## config.mk

```make
export PLATFORM = asap7
export DESIGN_NAME = multicycle_controller_flat
export DESIGN_NICKNAME = d
export VERILOG_FILES = /design/src/rtl/mips_ctrl_pkg.sv /design/src/rtl/multicycle_controller_if.sv /design/src/rtl/alu_decoder.sv /design/src/rtl/multicycle_controller.sv /design/src/flat_wrapper.sv
export SDC_FILE = /design/constraint.sdc
export NUM_CORES = 1
export LEC_CHECK = 0
export ABC_AREA = 0
export CAP_MARGIN = 20
export CORE_UTILIZATION = 56
export CORNER = BC
export DETAILED_ROUTE_END_ITERATION = 7
export DONT_BUFFER_PORTS = 1
export PLACE_DENSITY = 0.79
export SETUP_SLACK_MARGIN = 20.0
export SKIP_LAST_GASP = 1
export SYNTH_ARGS = -nofsm -noshare
export SYNTH_HDL_FRONTEND = slang
export SYNTH_HIERARCHICAL = 1
export SYNTH_MINIMUM_KEEP_SIZE = 0
export SYNTH_SLANG_ARGS = --single-unit
```

## constraint.sdc

```tcl
# times in ps, capacitances in fF
create_clock -name clk -period 270 [get_ports clk]
set_clock_uncertainty 5 [all_clocks]
set_input_delay 40.5 -clock clk [delete_from_list [all_inputs] [get_ports clk]]
set_output_delay 40.5 -clock clk [all_outputs]
set_load 2 [all_outputs]
```

## src/rtl/mips_ctrl_pkg.sv

```systemverilog
// Shared encodings for the multicycle controller: FSM states, ALU operations,
// immediate formats and the opcodes the decoder recognises.
package mips_ctrl_pkg;

  typedef enum logic [3:0] {
    S_FETCH    = 4'd0,
    S_DECODE   = 4'd1,
    S_MEMADR   = 4'd2,
    S_MEMREAD  = 4'd3,
    S_MEMWB    = 4'd4,
    S_MEMWRITE = 4'd5,
    S_EXECR    = 4'd6,
    S_EXECI    = 4'd7,
    S_ALUWB    = 4'd8,
    S_BRANCH   = 4'd9,
    S_JAL      = 4'd10,
    S_TRAP     = 4'd11
  } state_e;

  typedef enum logic [3:0] {
    ALU_ADD  = 4'b0000,
    ALU_SUB  = 4'b0001,
    ALU_AND  = 4'b0010,
    ALU_OR   = 4'b0011,
    ALU_XOR  = 4'b0100,
    ALU_SLT  = 4'b0101,
    ALU_SLL  = 4'b0110,
    ALU_SRL  = 4'b0111,
    ALU_SRA  = 4'b1000,
    ALU_SLTU = 4'b1001
  } alu_ctrl_e;

  typedef enum logic [2:0] {
    IMM_I = 3'b000,
    IMM_S = 3'b001,
    IMM_B = 3'b010,
    IMM_J = 3'b011
  } imm_src_e;

  localparam logic [6:0] OP_LW     = 7'b0000011;
  localparam logic [6:0] OP_SW     = 7'b0100011;
  localparam logic [6:0] OP_R      = 7'b0110011;
  localparam logic [6:0] OP_I      = 7'b0010011;
  localparam logic [6:0] OP_BRANCH = 7'b1100011;
  localparam logic [6:0] OP_JAL    = 7'b1101111;

  // Immediate format depends on the opcode alone, never on the FSM state.
  function automatic imm_src_e imm_src_for(input logic [6:0] opcode);
    case (opcode)
      OP_SW:     return IMM_S;
      OP_BRANCH: return IMM_B;
      OP_JAL:    return IMM_J;
      default:   return IMM_I;
    endcase
  endfunction

  function automatic logic is_wait_state(input state_e s);
    return s inside {S_FETCH, S_MEMREAD, S_MEMWRITE};
  endfunction

endpackage

```

## src/rtl/multicycle_controller_if.sv

```systemverilog
// Controller <-> datapath bundle: instruction fields and flags in, strobes and
// mux selects out. The controller side is the master.
interface multicycle_controller_if;

  logic [6:0] opcode;
  logic [2:0] funct3;
  logic [6:0] funct7;
  logic       zero;
  logic       mem_ready;

  logic       PCWrite;
  logic       AdrSrc;
  logic       IRWrite;
  logic       MemWrite;
  logic       RegWrite;
  logic [1:0] ResultSrc;
  logic [1:0] ALUSrcA;
  logic [1:0] ALUSrcB;
  logic [3:0] ALUControl;
  logic [2:0] ImmSrc;
  logic [3:0] state;
  logic       trap;

  modport master (
    input  opcode, funct3, funct7, zero, mem_ready,
    output PCWrite, AdrSrc, IRWrite, MemWrite, RegWrite,
    output ResultSrc, ALUSrcA, ALUSrcB, ALUControl, ImmSrc, state, trap
  );

  modport slave (
    output opcode, funct3, funct7, zero, mem_ready,
    input  PCWrite, AdrSrc, IRWrite, MemWrite, RegWrite,
    input  ResultSrc, ALUSrcA, ALUSrcB, ALUControl, ImmSrc, state, trap
  );

endinterface

```

## src/rtl/alu_decoder.sv

```systemverilog
// funct3/funct7 to ALU operation decode for R- and I-type instructions, plus
// a flag for R-type funct combinations the datapath does not implement.
module alu_decoder
  import mips_ctrl_pkg::*;
(
  input  logic       is_rtype_i,
  input  logic [2:0] funct3_i,
  input  logic [6:0] funct7_i,
  output alu_ctrl_e  alu_control_o,
  output logic       illegal_o
);

  // NOTE: every output gets a default before the case so no latch is inferred.
  always_comb begin
    alu_control_o = ALU_ADD;
    illegal_o     = 1'b0;
    case (funct3_i)
      3'b000:  alu_control_o = (is_rtype_i && funct7_i[5]) ? ALU_SUB : ALU_ADD;
      3'b001:  alu_control_o = ALU_SLL;
      3'b010:  alu_control_o = ALU_SLT;
      3'b011:  alu_control_o = ALU_SLTU;
      3'b100:  alu_control_o = ALU_XOR;
      3'b101:  alu_control_o = funct7_i[5] ? ALU_SRA : ALU_SRL;
      3'b110:  alu_control_o = ALU_OR;
      default: alu_control_o = ALU_AND;
    endcase
    // Only funct7 = 0 or the SUB/SRA alternate form are legal for R-type.
    if (is_rtype_i) begin
      illegal_o = !((funct7_i == 7'b0000000) ||
                    ((funct7_i == 7'b0100000) &&
                     ((funct3_i == 3'b000) || (funct3_i == 3'b101))));
    end
  end

endmodule

```

## src/rtl/multicycle_controller.sv

```systemverilog
// Multicycle RISC-V style control FSM with bounded memory waits and a sticky
// trap state that only reset can leave.
module multicycle_controller
  import mips_ctrl_pkg::*;
#(
  parameter int MEM_WAIT_MAX = 15
) (
  input  logic                    clk,
  input  logic                    reset,
  multicycle_controller_if.master bus
);

  state_e     state_q, state_d;
  logic [3:0] wait_q, wait_d;
  logic       trap_q, trap_d;
  logic       wait_expired;

  alu_ctrl_e  funct_alu;
  logic       funct_illegal;

  logic       pc_write, adr_src, ir_write, mem_write, reg_write;
  logic [1:0] result_src, alu_src_a, alu_src_b;
  alu_ctrl_e  alu_control;

  alu_decoder u_alu_decoder (
    .is_rtype_i   (bus.opcode == OP_R),
    .funct3_i     (bus.funct3),
    .funct7_i     (bus.funct7),
    .alu_control_o(funct_alu),
    .illegal_o    (funct_illegal)
  );

  // Trap when this cycle's miss would bring the counter up to the limit.
  assign wait_expired = (int'(wait_q) + 1) >= MEM_WAIT_MAX;

  // NOTE: state registers use non-blocking assignments so all flops update together.
  always_ff @(posedge clk) begin
    if (reset) begin
      state_q <= S_FETCH;
      wait_q  <= '0;
      trap_q  <= 1'b0;
    end else begin
      state_q <= state_d;
      wait_q  <= wait_d;
      trap_q  <= trap_d;
    end
  end

  always_comb begin
    state_d = state_q;
    unique case (state_q)
      S_FETCH: begin
        if (bus.mem_ready)      state_d = S_DECODE;
        else if (wait_expired)  state_d = S_TRAP;
      end
      S_DECODE: begin
        case (bus.opcode)
          OP_LW, OP_SW: state_d = S_MEMADR;
          OP_R:         state_d = funct_illegal ? S_TRAP : S_EXECR;
          OP_I:         state_d = S_EXECI;
          OP_BRANCH:    state_d = S_BRANCH;
          OP_JAL:       state_d = S_JAL;
          default:      state_d = S_TRAP;
        endcase
      end
      S_MEMADR:   state_d = (bus.opcode == OP_LW) ? S_MEMREAD : S_MEMWRITE;
      S_MEMREAD: begin
        if (bus.mem_ready)      state_d = S_MEMWB;
        else if (wait_expired)  state_d = S_TRAP;
      end
      S_MEMWB:    state_d = S_FETCH;
      S_MEMWRITE: begin
        if (bus.mem_ready)      state_d = S_FETCH;
        else if (wait_expired)  state_d = S_TRAP;
      end
      S_EXECR, S_EXECI: state_d = S_ALUWB;
      S_ALUWB:    state_d = S_FETCH;
      S_BRANCH:   state_d = S_FETCH;
      S_JAL:      state_d = S_ALUWB;
      S_TRAP:     state_d = S_TRAP;
      default:    state_d = S_TRAP;
    endcase
    // Staying in a wait state means mem_ready was low; any move clears the count.
    wait_d = (is_wait_state(state_q) && (state_d == state_q)) ? wait_q + 4'd1 : 4'd0;
    trap_d = trap_q | (state_d == S_TRAP);
  end

  always_comb begin
    pc_write    = 1'b0;
    adr_src     = 1'b0;
    ir_write    = 1'b0;
    mem_write   = 1'b0;
    reg_write   = 1'b0;
    result_src  = 2'b00;
    alu_src_a   = 2'b00;
    alu_src_b   = 2'b00;
    alu_control = ALU_ADD;
    unique case (state_q)
      S_FETCH: begin
        alu_src_b  = 2'b10;
        result_src = 2'b10;
        pc_write   = bus.mem_ready;
        ir_write   = bus.mem_ready;
      end
      S_DECODE: begin
        alu_src_a = 2'b01;
        alu_src_b = 2'b01;
      end
      S_MEMADR: begin
        alu_src_a = 2'b10;
        alu_src_b = 2'b01;
      end
      S_MEMREAD:  adr_src = 1'b1;
      S_MEMWB: begin
        result_src = 2'b01;
        reg_write  = 1'b1;
      end
      S_MEMWRITE: begin
        adr_src   = 1'b1;
        mem_write = 1'b1;
      end
      S_EXECR: begin
        alu_src_a   = 2'b10;
        alu_control = funct_alu;
      end
      S_EXECI: begin
        alu_src_a   = 2'b10;
        alu_src_b   = 2'b01;
        alu_control = funct_alu;
      end
      S_ALUWB:    reg_write = 1'b1;
      S_BRANCH: begin
        alu_src_a   = 2'b10;
        alu_control = ALU_SUB;
        case (bus.funct3)
          3'b000:  pc_write = bus.zero;
          3'b001:  pc_write = ~bus.zero;
          default: pc_write = 1'b0;
        endcase
      end
      S_JAL: begin
        alu_src_a = 2'b01;
        alu_src_b = 2'b10;
        pc_write  = 1'b1;
      end
      default: ;
    endcase
    if (reset) begin
      pc_write  = 1'b0;
      adr_src   = 1'b0;
      ir_write  = 1'b0;
      mem_write = 1'b0;
      reg_write = 1'b0;
    end
  end

  assign bus.PCWrite    = pc_write;
  assign bus.AdrSrc     = adr_src;
  assign bus.IRWrite    = ir_write;
  assign bus.MemWrite   = mem_write;
  assign bus.RegWrite   = reg_write;
  assign bus.ResultSrc  = result_src;
  assign bus.ALUSrcA    = alu_src_a;
  assign bus.ALUSrcB    = alu_src_b;
  assign bus.ALUControl = alu_control;
  assign bus.ImmSrc     = imm_src_for(bus.opcode);
  assign bus.state      = state_q;
  assign bus.trap       = trap_q;

endmodule

```

## src/flat_wrapper.sv

```systemverilog
// flat-port wrapper written by rule: the top's interface ports become plain ports
module multicycle_controller_flat import mips_ctrl_pkg::*;
#(
  parameter int MEM_WAIT_MAX = 15
)
  (clk, reset, bus_opcode, bus_funct3, bus_funct7, bus_zero, bus_mem_ready, bus_PCWrite, bus_AdrSrc, bus_IRWrite, bus_MemWrite, bus_RegWrite, bus_ResultSrc, bus_ALUSrcA, bus_ALUSrcB, bus_ALUControl, bus_ImmSrc, bus_state, bus_trap);
  multicycle_controller_if bus_i ();
  input  logic clk;
  input  logic reset;
  input wire logic [$bits(bus_i.opcode)-1:0] bus_opcode;
  input wire logic [$bits(bus_i.funct3)-1:0] bus_funct3;
  input wire logic [$bits(bus_i.funct7)-1:0] bus_funct7;
  input wire logic [$bits(bus_i.zero)-1:0] bus_zero;
  input wire logic [$bits(bus_i.mem_ready)-1:0] bus_mem_ready;
  output wire logic [$bits(bus_i.PCWrite)-1:0] bus_PCWrite;
  output wire logic [$bits(bus_i.AdrSrc)-1:0] bus_AdrSrc;
  output wire logic [$bits(bus_i.IRWrite)-1:0] bus_IRWrite;
  output wire logic [$bits(bus_i.MemWrite)-1:0] bus_MemWrite;
  output wire logic [$bits(bus_i.RegWrite)-1:0] bus_RegWrite;
  output wire logic [$bits(bus_i.ResultSrc)-1:0] bus_ResultSrc;
  output wire logic [$bits(bus_i.ALUSrcA)-1:0] bus_ALUSrcA;
  output wire logic [$bits(bus_i.ALUSrcB)-1:0] bus_ALUSrcB;
  output wire logic [$bits(bus_i.ALUControl)-1:0] bus_ALUControl;
  output wire logic [$bits(bus_i.ImmSrc)-1:0] bus_ImmSrc;
  output wire logic [$bits(bus_i.state)-1:0] bus_state;
  output wire logic [$bits(bus_i.trap)-1:0] bus_trap;
  assign bus_i.opcode = bus_opcode;
  assign bus_i.funct3 = bus_funct3;
  assign bus_i.funct7 = bus_funct7;
  assign bus_i.zero = bus_zero;
  assign bus_i.mem_ready = bus_mem_ready;
  assign bus_PCWrite = bus_i.PCWrite;
  assign bus_AdrSrc = bus_i.AdrSrc;
  assign bus_IRWrite = bus_i.IRWrite;
  assign bus_MemWrite = bus_i.MemWrite;
  assign bus_RegWrite = bus_i.RegWrite;
  assign bus_ResultSrc = bus_i.ResultSrc;
  assign bus_ALUSrcA = bus_i.ALUSrcA;
  assign bus_ALUSrcB = bus_i.ALUSrcB;
  assign bus_ALUControl = bus_i.ALUControl;
  assign bus_ImmSrc = bus_i.ImmSrc;
  assign bus_state = bus_i.state;
  assign bus_trap = bus_i.trap;
  multicycle_controller #(.MEM_WAIT_MAX(MEM_WAIT_MAX)) u_core (.clk(clk), .reset(reset), .bus(bus_i));
endmodule
```

# ---- After elaboration in Yosys (flattened, before gate mapping)
# Index checks and enable logic that the tools add are counted.
dict set report word_totals {
  ff_bits 9
  latch_bits 0
  ram_bits 0
  mem_bits_ro 0
  input_bits 21
  word_cells 83
  memories 0
}
dict set report classes {
  add_sub_neg 2
  n_mul 0
  n_div 0
  magnitude_cmp 1
  eq_ne 25
  n_shift 0
  n_mux 28
  bitwise_logic 3
  reduce_logical 21
}
# op count
set ops {}
lappend ops {{$pmux 4 s7} 2}
lappend ops {{$ge 32x5->1 const B} 1}
lappend ops {{$mux 4} 6}
lappend ops {{$eq 7x6->1 const B} 3}
lappend ops {{$pmux 4 s5} 1}
lappend ops {{$eq 4x3->1 const B} 4}
lappend ops {{$eq 4x4->1 const B} 4}
lappend ops {{$eq 7x7->1 const B} 2}
lappend ops {{$reduce_or 2->1} 7}
lappend ops {{$pmux 2 s2} 3}
lappend ops {{$mux 1} 11}
lappend ops {{$eq 3x3->1 const B} 3}
lappend ops {{$reduce_or 3->1} 3}
lappend ops {{$eq 4x2->1 const B} 2}
lappend ops {{$pmux 4 s2} 1}
lappend ops {{$eq 7x2->1 const B} 1}
lappend ops {{$eq 7x5->1 const B} 1}
lappend ops {{$logic_not 7->1} 1}
lappend ops {{$eq 3x2->1 const B} 2}
lappend ops {{$pmux 2 s3} 1}
lappend ops {{$add 4x1->5 const B} 1}
lappend ops {{$add 4x1->4 const B} 1}
lappend ops {{$eq 4x1->1 const B} 1}
lappend ops {{$eq 4x4->1} 1}
lappend ops {{13 further kinds} 17}

# ---- Logic depth before layout (Yosys ltp)
dict set report depth {
  depth_word 13
  mapped_depth 10
  mapped_depth_nobuf 10
}

# ---- Modules after synthesis
# The synthesis kept the hierarchy.
# mod n_inst cells_each area_per_inst_um2 seq_area_each_um2
set by_module_without_submodules {}
lappend by_module_without_submodules {multicycle_controller 1 129 15.280 2.624}
lappend by_module_without_submodules {alu_decoder 1 22 2.260 0.000}

# ---- Worst setup path after synthesis
# Ideal clock, no wire load.
dict set report synth_timing {
  path_kind {input -> register}
  startpoint {in bus_opcode[0]}
  endpoint {reg u_core.wait_q[2]}
  setup_time_ps 15.4
  arrival_ps 211.6
  t_required_ps 249.6
  slack_ps 38.0
  cell_stages 9
  n_path_buf 0
  path_cell_list {AND2x4 > AND3x4 > AND3x1 > OA21x2 > AND3x1 > INVx1 > OA222x2 > XNOR2x1 > AND4x2}
}
dict set report synth_between {
  elab_chain_len 9
}
# element line_no
set synth_lines {}
lappend synth_lines {{from (decl)} flat_wrapper.sv:10} ;# input wire logic [$bits(bus_i.opcode)-1:0] bus_opcode;
lappend synth_lines {{$eq 7x6->1} multicycle_controller.sv:26} ;# .is_rtype_i (bus.opcode == OP_R),
lappend synth_lines {{$mux 1} alu_decoder.sv:28} ;# if (is_rtype_i) begin
lappend synth_lines {{net u_core.funct_illegal} multicycle_controller.sv:19} ;# logic funct_illegal;
lappend synth_lines {{$mux 4} multicycle_controller.sv:59} ;# OP_R: state_d = funct_illegal ? S_TRAP : S_EXECR;
lappend synth_lines {{$pmux 4 s5} multicycle_controller.sv:57} ;# case (bus.opcode)
lappend synth_lines {{$pmux 4 s7} multicycle_controller.sv:51} ;# unique case (state_q)
lappend synth_lines {{$eq 4x4->1} multicycle_controller.sv:84} ;# wait_d = (is_wait_state(state_q) && (state_d == state_q)) ? wait_q + 4'd1 : 4'd0;
lappend synth_lines {{$logic_and 1x1->1} multicycle_controller.sv:84}
lappend synth_lines {{$not 1->1 (no source line)} --}
lappend synth_lines {{$reduce_or 2->1 (no source line)} --}
lappend synth_lines {{to (signal assigned)} multicycle_controller.sv:44} ;# wait_q <= wait_d;
lappend synth_lines {{to (decl)} multicycle_controller.sv:14} ;# logic [3:0] wait_q, wait_d;
# The timed path passes the listed nets, and every way through them passes these cells.
# A chain may end at the register's enable or synchronous reset.

# ---- Worst setup path after layout
dict set report layout_timing {
  startpoint {reg u_core.state_q[0] (netlist: u_core/bus.state[0])}
  endpoint {out bus_PCWrite}
}
dict set report layout_between {
  elab_chain_len 3
}
# element line_no
set layout_lines {}
lappend layout_lines {{from (decl)} multicycle_controller.sv:13} ;# state_e state_q, state_d;
lappend layout_lines {{from (signal assigned)} multicycle_controller.sv:43} ;# state_q <= state_d;
lappend layout_lines {{$eq 4x4->1 / $logic_not 4->1 (equally long branches)} multicycle_controller.sv:98} ;# unique case (state_q)
lappend layout_lines {{$pmux 1 s3 (*)} multicycle_controller.sv:98}
lappend layout_lines {{$mux 1 (*)} multicycle_controller.sv:148} ;# if (reset) begin
lappend layout_lines {{to (decl)} flat_wrapper.sv:15} ;# output wire logic [$bits(bus_i.PCWrite)-1:0] bus_PCWrite;
# Every way passes the cells marked *; elsewhere a longest branch is shown, timed or not.

==> flow_summary.ini <==
[outcome]
status = finished clean

[yosys]
synth_fa_ha_area_share_pct = 0
synth.distinct_cells = 43
postSynthAreaPerCell_sq_um = 0.116
yosys.area_share.simple_pct = 39.3
ys_ff_latch = 9
synth_comb_area_leader = simple AND/OR/NAND/NOR gates
ys_warn_count = 34
synth_fp_nets = 172
synth_xor_area_share_pct = 7.56
synth_ff_type = DFFHQNx1
ys_async_sr_fraction_pct = 0
synthesis.area_sq_um = 17.5
synth_compound_area_share_pct = 25.1
postSynthCellCount = 151
synth-seq-area-share_pct = 15.0

[clock_network]
cts_setup_buffers = 0
htreeDepth = 1
insertion_delay_ps = 28
cts_tree = done
cts_root_buffer = BUFx2
ctsResizeCount = 0
clock-sinks = 9
cts_buffers = 3
path_clk_slew_ps = 12
cts_buffer_depth = 2

[finish]
nNetsFinal = 172
drive_gt1_share_pct = 40.7
antenna_cells = 0
area_delta_synth_final_pct = 3.16
stdcell_count = 190

[power_and_ir_drop]
switchingPower_mw = 0.185
power_frac_comb_pct = 65.9
power_density_nw_per_um2 = 22100
worst_ir_drop_vdd_uv = 13900
p_seq_share_pct = 25.0
power.leakage_nw = 11.7
pwr-share-clk_pct = 9.1
intPower_mw = 0.215
p_sw_share_pct = 46.3

[routing]
ant_nets = 0
drt-pass1-iter-count = 2
via_per_inst = 7.23
routed_wl_um = 347
drc = 0
wire_per_inst_um = 1.83
vias = 1374
drt_iter0_markers = 49

[worst_hold_path]
hold_path_class = input port to flip-flop

[worst_setup_path]
arrival_ps = 189
crit_fanout = 13
slowest_delay_ps = 70
worstPathCellList = INVx3 > AND4x1 > OA21x2 > OA211x2
cp-end-kind = primary output
startpoint_type = flip-flop
critPathKind = flip-flop to primary output
cp.required_ps = 225
crit_slowest_cell = DFFHQNx1

[floorplan]
rows = 20
die_h_um = 7.60
die_width_um = 7.60
io_pins = 44
core_sq_um = 30.0
initial_core_util_pct = 58.4
die-area_sq_um = 57.7

[grt]
use_m2_pct = 15.9
overflow = 0
m4_usage_pct = 3.92
grtUsageTotal_pct = 7.12
grt_first_pass_wirelength_um = 557
grt_max_degree = 18
grt_use_m3_pct = 13.1
top_usage_layer = M2
grt_pass1_vias = 1251

[timing]
drv_slew = 0
holdWs_ps = 1.89
timing.setup.tns_ps = 0
fmax_mhz = 4260
period_share_pct = 86.9
tightest_slew_ps = 89.4
slew-limit-headroom_pct = 72.1
rsz0062_at_grt = no
hold_viol = 0
min_period_ps = 235
setup_violations = 0

[placement]
gp_congestion = 0.487
dpl.hpwl_um = 278
port_buffers = 0
dp_cells = 185

[job]
cap_viol_max_count = 0
==> Yosys cell counts, types with 2 or more instances <==
master	instances	area share [%]
BUFx2	3	1.2
AND3x1	13	6.5
NAND2x1	9	4.5
INVx3	3	1.2
XNOR2x1	2	2.0
AND3x2	2	1.2
AND4x1	6	3.5
OR4x1	2	1.2
OR3x1	7	3.5
AOI21x1	3	2.0
AND2x2	13	6.5
INVx1	11	2.7
AO21x1	9	4.5
XOR2x2	4	3.7
OA222x2	2	2.0
NOR2x1	4	2.0
AO32x1	4	2.7
DFFHQNx1	9	15
AND5x1	2	1.3
AND4x2	3	2.0
OAI21x1	3	2.0
OA211x2	4	2.7
OA21x2	9	5.2
BUFx6f	5	4.2
==> repair_timing <==
item | in CTS | in global routing
endpoints found under the hold margin | 0 | 1
endpoints found under the setup margin | 0 | 0
hold buffers | 0 | 1
==> power by group through the flow <==
stage	sequential, mW	combinational, mW	clock, mW
after detailed placement	0.102	0.263	0
after global routing	0.102	0.273	0.0386
after CTS	0.100	0.263	0.0369
after floorplan	0.0833	0.281	0
after global placement	0.101	0.259	0
final	0.100	0.264	0.0363
==> metal layers <==
layer / wire, um / up-vias
M1: - / 536
M2: 127 / 717
M3: 156 / 102
M4: 48 / 19
M5: 14 / 0
M6: 0 / 0
M7: 0 / -
==> placed cells by master (no fill, tap or decap), drive strengths merged, types with 4 or more instances in the layout <==
| cell type | synthesis | routed |
|---|---|---|
| AO32 | 4 | 4 |
| AND3 | 16 | 16 |
| INV | 16 | 16 |
| NAND2 | 10 | 10 |
| BUF | 10 | 9 |
| DFFHQN | 9 | 9 |
| OA21 | 9 | 9 |
| XOR2 | 5 | 5 |
| NOR2 | 4 | 4 |
| AND2 | 14 | 14 |
| OA211 | 4 | 4 |
| OR3 | 9 | 9 |
| AND4 | 9 | 9 |
| AO21 | 9 | 9 |
==> registers in the layout, indices dropped and copies added (netlist names) <==
name	cells
u_core/bus.trap	1
u_core/wait_q	4
u_core/bus.state	4
==> through the flow <==
stage | instance area [sq um] | power [mW] | setup WS, ps | utilization [%]
after floorplan | 17.5 | 0.364 | 38.0 | -
after global placement | 17.7 | 0.360 | 31.6 | 59.0
after detailed placement | 17.7 | 0.365 | 29.6 | 59.0
after CTS | 18.0 | 0.400 | 35.5 | 60.0
after global routing | 18.1 | 0.413 | 28.1 | 60.2
final | 18.1 | 0.401 | 35.4 | 60.2
==> cell families (layout without fill, tap and decap cells) <==
kind of cell              Yosys count  count (layout)
xor gates and xnor gates            8               8
buffers and inverters              26              25
AOI/OAI and AO/OA                  38              38
DFF                                 9               9
and+or+nand+nor                    69              69
other                               1               1
==> critical path, delay by kind of cell, from the launching register on <==
kind / cells / cell delay (ps)
flops: 1 / 70
buf+inv: 1 / 26
simple gates: 1 / 26
compound gates: 2 / 37
==> cell type report <==
type,count,area [sq um]
flip-flops and latches,9,2.62
tie cells,1,0.0437
multi-input cells,115,12.6
clock buffers,4,0.292
well taps,40,1.17
repair buffers,5,0.423
inverters,16,0.919
fillers,183,11.9
==> final timing paths <==
check | startpoint | cells past startpoint | endpoint | slack [ps]
worst max-delay path | u_core/bus.state[0] | 4 | bus_PCWrite | 35
worst min-delay path | reset | 1 | u_core/bus.state[0] | 2
worst max register to register | u_core/bus.state[0] | 6 | u_core/wait_q[2] | 44
worst min register to register | u_core/wait_q[0] | 1 | u_core/wait_q[0] | 41
(Power assumes the default switching activity.)
